## config.mk

```make
export PLATFORM = asap7
export DESIGN_NAME = boolean_link_tester
export DESIGN_NICKNAME = d
export VERILOG_FILES = /design/src/rtl/boolean_link_pkg.sv /design/src/rtl/boolean_link_tester_err_accum.sv /design/src/rtl/boolean_link_tester.sv
export SDC_FILE = /design/constraint.sdc
export NUM_CORES = 1
export LEC_CHECK = 0
export ABC_AREA = 1
export BUFFER_PORTS_ARGS = -buffer_cell BUFx2_ASAP7_75t_R
export CORE_MARGIN = 1.2
export CORE_UTILIZATION = 40
export CORNER = BC
export CTS_CLUSTER_SIZE = 10
export DETAILED_ROUTE_END_ITERATION = 10
export GPL_TIMING_DRIVEN = 0
export SETUP_SLACK_MARGIN = 30.0
export SLEW_MARGIN = 0
export SYNTH_ARGS = -nofsm -noshare
export SYNTH_HDL_FRONTEND = slang
export SYNTH_HIERARCHICAL = 1
export SYNTH_MINIMUM_KEEP_SIZE = 0
export SYNTH_SLANG_ARGS = --single-unit
```

## constraint.sdc

```tcl
# times in ps, capacitances in fF
create_clock -name clk -period 390 [get_ports clk]
set_clock_uncertainty 5 [all_clocks]
set_input_delay 78 -clock clk [delete_from_list [all_inputs] [get_ports clk]]
set_output_delay 78 -clock clk [all_outputs]
set_load 0.5 [all_outputs]
```

## src/rtl/boolean_link_pkg.sv

```systemverilog
// Shared types and helpers for the boolean link tester.
// Holds the sweep FSM states, the reference model and the error saturation value.
package boolean_link_pkg;

  typedef enum logic [2:0] {
    IDLE,
    DRIVE,
    SETTLE,
    CHECK,
    DONE
  } state_e;

  localparam logic [7:0] ERR_SAT = 8'hFF;

  // Reference result of the boolean datapath under test.
  function automatic logic [7:0] bool_expected(
    input logic [7:0] a,
    input logic [7:0] b
  );
    return (a & b) | (~a & b);
  endfunction

endpackage

```

## src/rtl/boolean_link_tester_err_accum.sv

```systemverilog
// Mismatch accumulator: saturating error count and first-failure capture.
// Ports: clk, rst (sync high), clear, mismatch, vec -> err_count, first_fail, failed_flag.
module err_accum
  import boolean_link_pkg::*;
(
  input  logic        clk,
  input  logic        rst,
  input  logic        clear,
  input  logic        mismatch,
  input  logic [15:0] vec,
  output logic [7:0]  err_count,
  output logic [15:0] first_fail,
  output logic        failed_flag
);

  logic [7:0]  err_q, err_d;
  logic [15:0] ff_q, ff_d;
  logic        flag_q, flag_d;

  always_comb begin
    err_d  = err_q;
    ff_d   = ff_q;
    flag_d = flag_q;
    if (clear) begin
      err_d  = 8'h00;
      ff_d   = 16'h0000;
      flag_d = 1'b0;
    end else if (mismatch) begin
      if (err_q != ERR_SAT) begin
        err_d = err_q + 8'd1;
      end
      if (!flag_q) begin
        ff_d   = vec;
        flag_d = 1'b1;
      end
    end
  end

  always_ff @(posedge clk) begin
    if (rst) begin
      err_q  <= 8'h00;
      ff_q   <= 16'h0000;
      flag_q <= 1'b0;
    end else begin
      err_q  <= err_d;
      ff_q   <= ff_d;
      flag_q <= flag_d;
    end
  end

  assign err_count   = err_q;
  assign first_fail  = ff_q;
  assign failed_flag = flag_q;

endmodule

```

## src/rtl/boolean_link_tester.sv

```systemverilog
// Sweeps {B,A} vectors into the boolean datapath and checks its result.
// Ports: clk, rst, start, res_in -> a_out, b_out, b_oe, busy, done, pass, err_count, first_fail.
module boolean_link_tester
  import boolean_link_pkg::*;
#(
  parameter int          SETTLE_CYCLES = 2,
  parameter logic [15:0] LAST_IDX      = 16'hFFFF
) (
  input  logic        clk,
  input  logic        rst,
  input  logic        start,
  output logic [7:0]  a_out,
  output logic [7:0]  b_out,
  output logic [7:0]  b_oe,
  input  logic [7:0]  res_in,
  output logic        busy,
  output logic        done,
  output logic        pass,
  output logic [7:0]  err_count,
  output logic [15:0] first_fail
);

  state_e      state_q, state_d;
  logic [15:0] idx_q, idx_d;
  logic [3:0]  cnt_q, cnt_d;
  logic [7:0]  a_q, a_d;
  logic [7:0]  b_q, b_d;
  logic [7:0]  oe_q, oe_d;
  logic        busy_q, busy_d;
  logic        done_q, done_d;
  logic        pass_q, pass_d;
  logic        clear;
  logic        mismatch;
  logic        failed_flag;

  always_comb begin
    state_d  = state_q;
    idx_d    = idx_q;
    cnt_d    = cnt_q;
    a_d      = a_q;
    b_d      = b_q;
    oe_d     = oe_q;
    busy_d   = busy_q;
    done_d   = done_q;
    pass_d   = pass_q;
    clear    = 1'b0;
    mismatch = 1'b0;
    unique case (state_q)
      IDLE, DONE: begin
        if (start) begin
          state_d = DRIVE;
          idx_d   = 16'h0000;
          clear   = 1'b1;
          done_d  = 1'b0;
          pass_d  = 1'b0;
          oe_d    = 8'hFF;
          busy_d  = 1'b1;
        end
      end
      DRIVE: begin
        a_d     = idx_q[7:0];
        b_d     = idx_q[15:8];
        cnt_d   = 4'(SETTLE_CYCLES - 1);
        state_d = SETTLE;
      end
      SETTLE: begin
        if (cnt_q == 4'd0) begin
          state_d = CHECK;
        end else begin
          cnt_d = cnt_q - 4'd1;
        end
      end
      CHECK: begin
        mismatch = (res_in != bool_expected(a_q, b_q));
        if (idx_q == LAST_IDX) begin
          state_d = DONE;
          oe_d    = 8'h00;
          busy_d  = 1'b0;
          done_d  = 1'b1;
          // Include this cycle's result: the accumulator updates on the same edge.
          pass_d  = (err_count == 8'h00) && !mismatch;
        end else begin
          idx_d   = idx_q + 16'd1;
          state_d = DRIVE;
        end
      end
      default: state_d = IDLE;
    endcase
  end

  always_ff @(posedge clk) begin
    if (rst) begin
      state_q <= IDLE;
      idx_q   <= 16'h0000;
      cnt_q   <= 4'd0;
      a_q     <= 8'h00;
      b_q     <= 8'h00;
      oe_q    <= 8'h00;
      busy_q  <= 1'b0;
      done_q  <= 1'b0;
      pass_q  <= 1'b0;
    end else begin
      state_q <= state_d;
      idx_q   <= idx_d;
      cnt_q   <= cnt_d;
      a_q     <= a_d;
      b_q     <= b_d;
      oe_q    <= oe_d;
      busy_q  <= busy_d;
      done_q  <= done_d;
      pass_q  <= pass_d;
    end
  end

  err_accum u_err (
    .clk         (clk),
    .rst         (rst),
    .clear       (clear),
    .mismatch    (mismatch),
    .vec         ({b_q, a_q}),
    .err_count   (err_count),
    .first_fail  (first_fail),
    .failed_flag (failed_flag)
  );

  assign a_out = a_q;
  assign b_out = b_q;
  assign b_oe  = oe_q;
  assign busy  = busy_q;
  assign done  = done_q;
  assign pass  = pass_q;

endmodule

```

**Yosys cells after proc, flatten, opt, wreduce, memory -nomap -nowiden**

Index checks and enable logic that the tools add are counted.

- Register bits after elaboration: 75
- Input port bits: 11

- Bitwise logic cells: 5
- Add/subtract/negate cells: 3
- Eq/ne operators: 12
- Muxes and demuxes: 23
- Reduce and logical (&&, ||, !) cells: 15

Operators by type and width:

| kind | number |
|---|---|
| 2-to-1 mux 16 bit | 2 |
| one-hot mux 16 bit (2 select lines) | 1 |
| adder 16 x 1 -> 16 bit, second input constant | 1 |
| AND 8 bit | 2 |
| == test 16 bit, second input constant | 1 |
| 2-to-1 mux 8 bit | 2 |
| one-hot mux 8 bit (2 select lines) | 1 |
| one-hot mux 3 bit (4 select lines) | 1 |
| != test 2 bit, second input constant | 5 |
| 2-to-1 mux 3 bit | 3 |
| adder 8 x 1 -> 8 bit, second input constant | 1 |
| zero test 8 bit | 1 |
| 2-to-1 mux 1 bit | 8 |
| != test 8 bit | 1 |
| != test 8 bit, second input constant | 1 |
| NOT 8 bit | 1 |
| bitwise OR 8 bit | 1 |
| one-hot mux 4 bit (2 select lines) | 1 |
| AND reduction 2 bit | 4 |
| == test 3 x 2 -> 1 bit, second input constant | 2 |
| one-hot mux 1 bit (2 select lines) | 3 |
| AND reduction 3 bit | 2 |
| zero test 4 bit | 1 |
| 2-to-1 mux 4 bit | 1 |
| other kinds (9) | 11 |

**Longest topological paths before layout**

Gate-level depths: netlist of run 1.

- Word-level depth: 8
- Mapped depth: 11
- Gate-level depth less buffers: 9

**Cells and area by module**

Netlist of run 1, hierarchy kept.

Modules (own cells, without submodules):

| module | instances | cells each | seq. area each (µm²) | area an instance (µm²) |
|---|---|---|---|---|
| boolean_link_tester | 1 | 300 | 12.247 | 35.663 |
| err_accum | 1 | 135 | 7.290 | 17.000 |

**Worst setup path after synthesis of run 1**

Ideal clock, no wire load.

- Path type: reg-to-reg
- From: register state_q[2]
- To: register u_err.ff_q[6] (netlist: u_err/first_fail[6])
- Library setup time: 10.1 ps
- Path buffers: 3
- Arrival time: 240.2 ps
- Slack: 134.7 ps
- Stages on the path, launching flop included: 12
- Period minus slack after synthesis: 255.3 ps
- Cells stage by stage: DFFHQNx1 > INVx1 > NOR2x1 > NAND2x1 > INVx2 > BUFx2 > AND2x2 > BUFx6f > NAND2x2 > BUFx6f > NAND2x1 > OA211x2

RTL lines:

| what | RTL line | text |
|---|---|---|
| start: declaration | boolean_link_tester.sv:23 | `state_e state_q, state_d;` |
| start signal: assignment | boolean_link_tester.sv:103 | `state_q <= state_d;` |
| == test 3 x 2 -> 1 bit | boolean_link_tester.sv:48 | `unique case (state_q)` |
| 2-to-1 mux 1 bit | boolean_link_tester.sv:48 |  |
| net mismatch | boolean_link_tester.sv:33 | `logic mismatch;` |
| AND reduction 2 bit (no line) | - |  |
| end signal: assignment | boolean_link_tester_err_accum.sv:42 | `ff_q <= 16'h0000;` |
| end signal: assignment | boolean_link_tester_err_accum.sv:46 | `ff_q <= ff_d;` |
| end: declaration | boolean_link_tester_err_accum.sv:17 | `logic [15:0] ff_q, ff_d;` |

The timed path passes the listed nets, and every way through them passes these cells.
A chain may end at the register's enable or synchronous reset.

**Worst setup path after layout of run 1**

- From: register state_q[2]
- To: register u_err.ff_q[4] (netlist: u_err/first_fail[4])

The elaborated chain is that of the path after synthesis.

==> flow_summary.toml, run 1 <==
[detailed_routing]
drtIter0Drc = 60
drcViolationCount = 0
wl_um = 1010
dr.pass1.iters = 4
drtAntennaViolNets = 0
viasPerCell = 5.87
routedWlPerCell_um = 1.70
num_vias = 3483

[floorplan]
start_util_pct = 41.8
io_pins = 62
die-area_um2 = 192
core_area_um2 = 126
rows = 41
die_h_um = 13.9
die_w_um = 13.9

[clock_network]
cts.sinks = 67
clkTransAtPathRegs_ps = 16
clock_path_buffers = 2
cts-buffers-inserted = 9
cts_tree = "built"
postCtsSetupBuffers = 0
htreeDepth = 3
cts_resized = 0
clock_latency_ps = 47
cts.root.buffer_cell = "BUFx4"
postCtsHoldBufs = 0

[synth]
ys_seq_area_share_pct = 37.1
synth_area_per_cell_um2 = 0.121
ys_types = 28
netlist_area_um2 = 52.7
syn_inst = 435
ys_ff_latch = 67
yosysWarnings = 33
syn-num-nets = 446

[sta]
slew_headroom_pct = 82.3
rsz0062_at_grt = "no"
maxSlewViolCount = 0
tns_ps = 0
worstMarginPinSlew_ps = 56.6
post-route-period-util_pct = 70.2
setup_ws_ps = 116
setup_viol = 0
fmax_ghz = 3.65
min_period_ps = 274
hold_violations = 0

[power]
power_density_nw_per_um2 = 9560
irDropWorstVdd_mv = 2.52
leakagePower_nw = 38.6

[critical_path]
cp_top_family = "buffers and inverters"
worst-endpoint-arrival_ps = 314
worst_path_largest_cell_delay_ps = 41
worst_path_most_repeated_cell = "NAND2x1"
start_kind = "register"
worst-path-buf-inv = 5
cp.required_ps = 431
cp_slowest_cell = "DFFHQNx1"
cp-end-kind = "register"
criticalPathCategory = "reg -> reg"
crit_chain = "INVx1 > NOR2x1 > NAND2x1 > INVx2 > BUFx2 > AND2x2 > BUFx6f > NAND2x2 > BUFx12f > NAND2x1 > OA211x2"
path_max_fanout = 10

[outcome]
outcome = "complete, no violations"

[finish]
layout-drive-gt1-share_pct = 37.0
area_growth_syn_to_layout_pct = 15.7
fin_nets = 518
antenna_cells = 0
nFillCells = 672

[global_routing]
grt.overflow.total = 0
grt_usage_pct = 6.61
grt_pass1_vias = 3349
grt_pass1_wl_um = 1630
grt_max_degree = 12

[place]
gp_congestion = 0.550
pre_cts_slack_ps = 112
dpl.hpwl_um = 793
port_buffers = 61

[min_path]
hold_path_class = "reg -> reg"

[flow_run]
maxCapViolCount = 0
## final cells by class
type / instances / area, µm² / area share [%]
Multi-Input combinational cell: 264 / 27.4 / 45.0
Sequential cell: 67 / 19.5 / 32.1
Timing Repair Buffer: 61 / 4.45 / 7.30
Inverter: 79 / 3.47 / 5.70
Tap cell: 82 / 2.39 / 3.92
Buffer: 25 / 2.25 / 3.69
Clock buffer: 11 / 1.11 / 1.82
Clock inverter: 4 / 0.321 / 0.526
## stage by stage
stage / area, µm² / utilization (%) / cells / power [mW] / hold WS [ps]
3_3_place_gp: 59.5 / 47.2 / 578 / 0.424 / 37.1
5_1_grt: 60.9 / 48.3 / 593 / 0.600 / 40.1
2_1_floorplan: 52.7 / - / 435 / 0.394 / 35.3
4_1_cts: 60.9 / 48.3 / 593 / 0.587 / 37.7
3_5_place_dp: 59.5 / 47.2 / 578 / 0.425 / 37.3
6_report: 60.9 / 48.3 / 593 / 0.583 / 37.2
## synthesized netlist by cell type
library cell / number / share of area, %
INVx1: 78 / 6.5
DFFHQNx1: 67 / 37
NAND2x1: 67 / 11
OA21x2: 41 / 7.9
NOR2x1: 40 / 6.6
AOI21x1: 25 / 5.5
BUFx2: 20 / 2.8
OA211x2: 16 / 3.5
XOR2x2: 16 / 4.9
OAI21x1: 14 / 3.1
AO21x1: 10 / 1.7
AND3x1: 8 / 1.3
AND2x2: 6 / 1.0
BUFx6f: 3 / 0.83
NAND2x2: 3 / 0.83
NOR2x2: 3 / 0.83
NOR3x1: 3 / 0.91
AND4x1: 2 / 0.39
NAND3x1: 2 / 0.61
OR2x2: 2 / 0.33
OR4x1: 2 / 0.39
AOI211x1: 1 / 0.33
BUFx12f: 1 / 0.50
BUFx3: 1 / 0.17
INVx2: 1 / 0.11
OAI22x1: 1 / 0.28
OR3x1: 1 / 0.17
OR5x1: 1 / 0.22
## metal layers
| metal | share of wire, % | global-route usage (%) | wire, µm | vias to the layer above |
|---|---|---|---|---|
| M1 | - | - | - | 1498 |
| M2 | 48 | 16.0 | 479 | 1822 |
| M3 | 43 | 11.5 | 429 | 127 |
| M4 | 5.5 | 1.86 | 55 | 36 |
| M5 | 4.3 | 3.22 | 43 | 0 |
| M6 | 0 | 0 | 0 | 0 |
| M7 | 0 | 0 | 0 | - |
## worst reg2reg max path, stage by stage, from the launching register on
cell      delay (ps)
DFFHQNx1          41
INVx1             19
NOR2x1            14
NAND2x1           25
INVx2             21
BUFx2             34
AND2x2            23
BUFx6f            16
NAND2x2           20
BUFx12f           21
NAND2x1            9
OA211x2           25
## cell usage in the layout (no fill, tap or decap), types with 3 or more instances in the layout
master and n:
BUFx2 82, OA211x2 16, NAND2x1 67, XOR2x2 16, NAND2x2 3, AND2x2 6
AO21x1 10, BUFx4 9, INVx1 78, OAI21x1 14, DFFHQNx1 67, BUFx6f 3
NOR2x1 40, AND3x1 8, NOR2x2 3, OA21x2 41, AOI21x1 25, INVx3 3
NOR3x1 3
## worst paths after layout
path	end	start	cells after the start	slack [ps]
worst max-delay path	u_err/first_fail[4]	state_q[2]	11	116
worst min-delay path	done	done	1	37
worst max register to register	u_err/first_fail[4]	state_q[2]	11	116
worst min register to register	done	done	1	37
## state kept, by name (all words and copies together) (netlist names)
| register | flops |
|---|---|
| u_err/failed_flag | 1 |
| done | 1 |
| b_out | 8 |
| idx_q | 16 |
| u_err/first_fail | 16 |
| b_oe | 1 |
| pass | 1 |
| state_q | 3 |
| cnt_q | 4 |
| a_out | 8 |
| u_err/err_count | 8 |
## power breakdown
| part | total, mW | internal (mW) | leakage, nW | switching [mW] |
|---|---|---|---|---|
| clock network | 0.169 | 0.0704 | 1.04 | 0.0981 |
| registers | 0.289 | 0.280 | 11.0 | 0.00884 |
| logic | 0.126 | 0.0619 | 26.6 | 0.0636 |
## logic make-up (layout without fill, tap and decap cells)
kind of cell           after synthesis  count (layout)  share of synthesized area [%]
AND/OR/NAND/NOR                    140             140                           24.8
AO/OA/AOI/OAI                      108             108                           22.4
buffers and inverters              104             180                           10.9
flip-flops                          67              67                           37.1
XOR/XNOR                            16              16                           4.87
(Power assumes the default switching activity.)
==> run 2, diff against run 1 <==
==> constraint.sdc (replaced) <==
# times in ps, capacitances in fF
create_clock -name clk -period 254 [get_ports clk]
set_clock_uncertainty 5 [all_clocks]
set_input_delay 50.8 -clock clk [delete_from_list [all_inputs] [get_ports clk]]
set_output_delay 50.8 -clock clk [all_outputs]
set_load 0.5 [all_outputs]
==> run 2 against run 1 <==
Compared with the run above:
- final cell count up 2.5%
- fmax grew 25%
- hold slack worse by 12 ps
- global-route usage is 0.17 points higher
- first-iteration DRC count shrank 20%
- sequential power grew 53%
- critical endpoint is now u_err/first_fail[15]
==> flow_summary.toml, run 2 (same netlist as run 1, synthesis figures left out) <==
[power]
irDropWorstVdd_mv = 4.75
p_int_mw = 0.768
leakagePower_nw = 42.2
p_total_mw = 1.03
clkPwrFrac_pct = 36.9
power_density_nw_per_um2 = 16200
p_seq_share_pct = 42.9
switching_share_pct = 25.6
p_sw_mw = 0.265
combPwrFrac_pct = 20.2

[detailed_routing]
drcViolationCount = 0
wl_um = 1040
drtAntennaViolNets = 0
routedWlPerCell_um = 1.70
m3WireLength_um = 482
drtIter0Drc = 48
wl_m2_um = 456
dr.pass1.iters = 2
num_vias = 3603
viasPerCell = 5.93
dr_wl_m4_um = 48

[sta]
tns_ps = 0
setup_viol = 0
fmax_ghz = 4.57
slew_headroom_pct = 82.7
hold_violations = 0
post-route-period-util_pct = 86.2
setup_ws_ps = 35.1
worstMarginPinSlew_ps = 55.5
rsz0062_at_grt = "no"
min_period_ps = 219
maxSlewViolCount = 0

[floorplan]
die_w_um = 13.9
start_util_pct = 41.8
core_area_um2 = 126
die_h_um = 13.9
io_pins = 62
die-area_um2 = 192
rows = 41

[global_routing]
grt_pass1_vias = 3445
grt_usage_pct = 6.78
m4_usage_pct = 1.92
grt_util_m3_pct = 13.2
busiest_layer = "M2"
use_m2_pct = 15.1
grt_max_degree = 12
grt_pass1_wl_um = 1670
grt.overflow.total = 0

[critical_path]
worst-endpoint-arrival_ps = 259
cp-end-kind = "register"
criticalPathCategory = "reg -> reg"
start_kind = "register"
cp.required_ps = 294
path_max_fanout = 10

[finish]
multi_input_area_um2 = 27.6
fin_nets = 532
antenna_cells = 0
regArea_um2 = 19.6
nFillCells = 689
layout-drive-gt1-share_pct = 39.7
area_growth_syn_to_layout_pct = 20.9
final_common_cell = "BUFx2"
final_cell_mix = "BUFx2, INVx1, NAND2x1"
fin_util_pct = 50.5

[clock_network]
cts-buffers-inserted = 9
postCtsHoldBufs = 0
clkTransAtPathRegs_ps = 16
cts.root.buffer_cell = "BUFx4"
htreeDepth = 3
cts.sinks = 67
clock_latency_ps = 47
clock_path_buffers = 2
cts_tree = "built"

[place]
dpl.hpwl_um = 806
pre_cts_slack_ps = 11.1
gp_congestion = 0.555
port_buffers = 61

[flow_run]
maxCapViolCount = 0

[outcome]
outcome = "complete, no violations"

[min_path]
hold_path_class = "in -> reg"
[run 2: cell types whose count changed in the layout (fill, tap and decap cells not counted), moves of 2 or more]
cell,change
BUFx3,+11
BUFx12,+3
BUFx12f,+2
DFFHQNx1,-2
DFFHQNx2,+2
INVx3,-2
[run 2: repair_timing]
action	in CTS	in global routing
cloned	0	2
setup endpoints to repair	18	27
resized for setup	1	7
pin swaps	1	3
setup buffers	3	9
[run 2: power by group through the flow]
stage,Combinational (mW),Clock (mW),Sequential (mW)
floorplan,0.151,0,0.457
global placement,0.196,0,0.458
detailed placement,0.197,0,0.458
CTS,0.200,0.386,0.443
global route,0.219,0.398,0.444
finish,0.208,0.381,0.443
[run 2: layout make-up]
cell class | instances | area share, %
plain buffers | 25 | 4.05
clock buffers | 15 | 3.53
clock inverters | 1 | 0.114
inverters | 79 | 5.52
multi-input cells | 264 | 43.3
flip-flops and latches | 67 | 30.7
well taps | 82 | 3.76
repair buffers | 75 | 8.98
[run 2: critical path, stage by stage (launching register included)]
cell and delay (ps):
DFFHQNx1 42, INVx2 15, NOR2x2 12, NAND2x2 14, INVx4 8, BUFx12f 16, AND2x4 15, BUFx12f 14
NAND2x2 20, BUFx6f 20, NAND2x1 6, OA211x2 25
[run 2: path summary, 6_finish.rpt]
check,slack (ps),end,cells past startpoint,from
hold reg to reg,39,cnt_q[3],2,cnt_q[3]
setup / recovery,35,u_err/first_fail[15],11,state_q[2]
setup reg to reg,35,u_err/first_fail[15],11,state_q[2]
hold / removal,25,done,3,rst
[run 2: metrics by stage]
stage          hold WS (ps)  instance area (µm²)  std cells
2_1_floorplan          35.3                 52.9        435
3_3_place_gp           38.8                 59.8        578
3_5_place_dp           38.5                 59.8        578
4_1_cts                24.9                 62.4        597
5_1_grt                23.7                 63.7        608
6_report               24.9                 63.7        608
[run 2: routing by layer]
metal | vias up | part of all wire (%)
M1 | 1527 | -
M2 | 1906 | 44
M3 | 119 | 47
M4 | 51 | 4.6
M5 | 0 | 4.7
M6 | 0 | 0
M7 | - | 0
==> run 3, diff against run 2 <==
--- a/config.mk
+++ b/config.mk
@@ -10,6 +10,7 @@
 export CORE_MARGIN = 1.2
 export CORE_UTILIZATION = 40
 export CORNER = BC
+export CTS_BUF_LIST = BUFx8_ASAP7_75t_R
 export CTS_CLUSTER_SIZE = 10
 export DETAILED_ROUTE_END_ITERATION = 10
 export GPL_TIMING_DRIVEN = 0
==> run 3 against run 2 <==
Compared with the run above:
- non-clock buffer count is 1 higher
- clock-buffer cell count is 5 lower
- critical path depth stayed put
- wire length is 0.39% higher
- design area is 0.16% lower
- flip-flop and latch count stayed put
- first-iteration DRC count is 40% higher
- sequential power hardly changed
- fmax is 0.18% higher
- clock power is 10% lower
==> flow_summary.toml, run 3 (same netlist as run 1, synthesis figures left out) <==
[outcome]
outcome = "complete, no violations"

[floorplan]
io_pins = 62
die_w_um = 13.9
core_area_um2 = 126
rows = 41
die_h_um = 13.9
start_util_pct = 41.8
die-area_um2 = 192

[place]
dpl.hpwl_um = 806
port_buffers = 61
gp_congestion = 0.555

[sta]
setup_viol = 0
slew_headroom_pct = 82.6
rsz0062_at_grt = "no"
worstMarginPinSlew_ps = 55.6
tns_ps = 0
fmax_ghz = 4.58
post-route-period-util_pct = 86.0
maxSlewViolCount = 0
min_period_ps = 218
hold_ws_ps = 32.6
hold_violations = 0

[clock_network]
clock_latency_ps = 40
cts-buffers-inserted = 9
postCtsHoldBufs = 0
clkTransAtPathRegs_ps = 11
cts_tree = "built"
htreeDepth = 3
clock_path_buffers = 2
cts.root.buffer_cell = "BUFx8"
cts.sinks = 67

[detailed_routing]
drtIter0Drc = 67
drtAntennaViolNets = 0
wl_um = 1040
dr.pass1.iters = 3
num_vias = 3619
viasPerCell = 5.94
routedWlPerCell_um = 1.71
drcViolationCount = 0

[global_routing]
grt_usage_pct = 6.77
grt.overflow.total = 0
grt_pass1_vias = 3434
grt_max_degree = 12
grt_pass1_wl_um = 1670

[finish]
fin_nets = 533
layout-drive-gt1-share_pct = 39.7
final_cell_mix = "BUFx2, INVx1, NAND2x1"
multi_input_area_um2 = 27.6
nFillCells = 698
fin_util_pct = 50.4
regArea_um2 = 19.6
area_growth_syn_to_layout_pct = 20.7
final_common_cell = "BUFx2"
antenna_cells = 0

[critical_path]
criticalPathCategory = "reg -> reg"
worst-endpoint-arrival_ps = 251
cp-end-kind = "register"
cp_slowest_cell = "DFFHQNx1"
path_max_fanout = 10
worst_path_largest_cell_delay_ps = 41
crit_chain = "INVx2 > NOR2x2 > NAND2x2 > INVx4 > BUFx12f > AND2x4 > BUFx12f > NAND2x2 > BUFx6f > NAND2x1 > OA211x2"
cp.required_ps = 287
worst-path-buf-inv = 5
start_kind = "register"
cp_top_family = "buffers and inverters"

[power]
power_density_nw_per_um2 = 15700
irDropWorstVdd_mv = 4.51
leakagePower_nw = 42.1

[min_path]
hold_path_class = "in -> reg"

[flow_run]
maxCapViolCount = 0
-- run 3: per-layer routing --
metal  GRT usage (%)  part of all wire (%)  wire length, µm  up-vias
M3              13.1                    46              481      139
M2              15.1                    44              457     1901
M7                 0                     0                0        -
M5              2.99                   4.6               48        0
M1                 -                     -                -     1529
M6                 0                     0                0        0
M4              1.92                   5.0               52       50
-- run 3: stage by stage --
stage	setup WS [ps]	cell area (µm²)	std cells	total power, mW
finish	35.5	63.6	609	0.995
global route	30.4	63.6	609	1.03
CTS	30.6	62.2	597	0.991
detailed placement	11.1	59.8	578	0.655
global placement	11.2	59.8	578	0.653
floorplan	29.1	52.9	435	0.608
-- run 3: timing repair --
item	CTS	global route
cloned	0	2
resized for setup	1	7
pin swaps	2	3
endpoints found under the setup margin	18	27
setup buffers	3	10
-- run 3: power by group --
group	switching [mW]	total, mW	internal (mW)
registers	0.0128	0.445	0.432
clock network	0.155	0.342	0.186
logic	0.103	0.208	0.106
-- run 3: cell type report --
cell class | instances | area share (%)
Clock buffer | 10 | 2.75
Sequential cell | 67 | 30.8
Buffer | 25 | 4.06
Inverter | 79 | 5.53
Tap cell | 82 | 3.76
Clock inverter | 6 | 0.596
Multi-Input combinational cell | 264 | 43.4
Timing Repair Buffer | 76 | 9.13
-- run 3: tightest hold or removal path: stages --
cell and delay, ps:
BUFx2 11, BUFx2 18, AOI211x1 8
-- run 3: final timing paths --
path	start	endpoint	slack [ps]	depth (start not counted)
min reg2reg	cnt_q[3]	cnt_q[3]	39	2
max	state_q[2]	u_err/first_fail[15]	36	11
max reg2reg	state_q[2]	u_err/first_fail[15]	36	11
min	rst	done	33	3
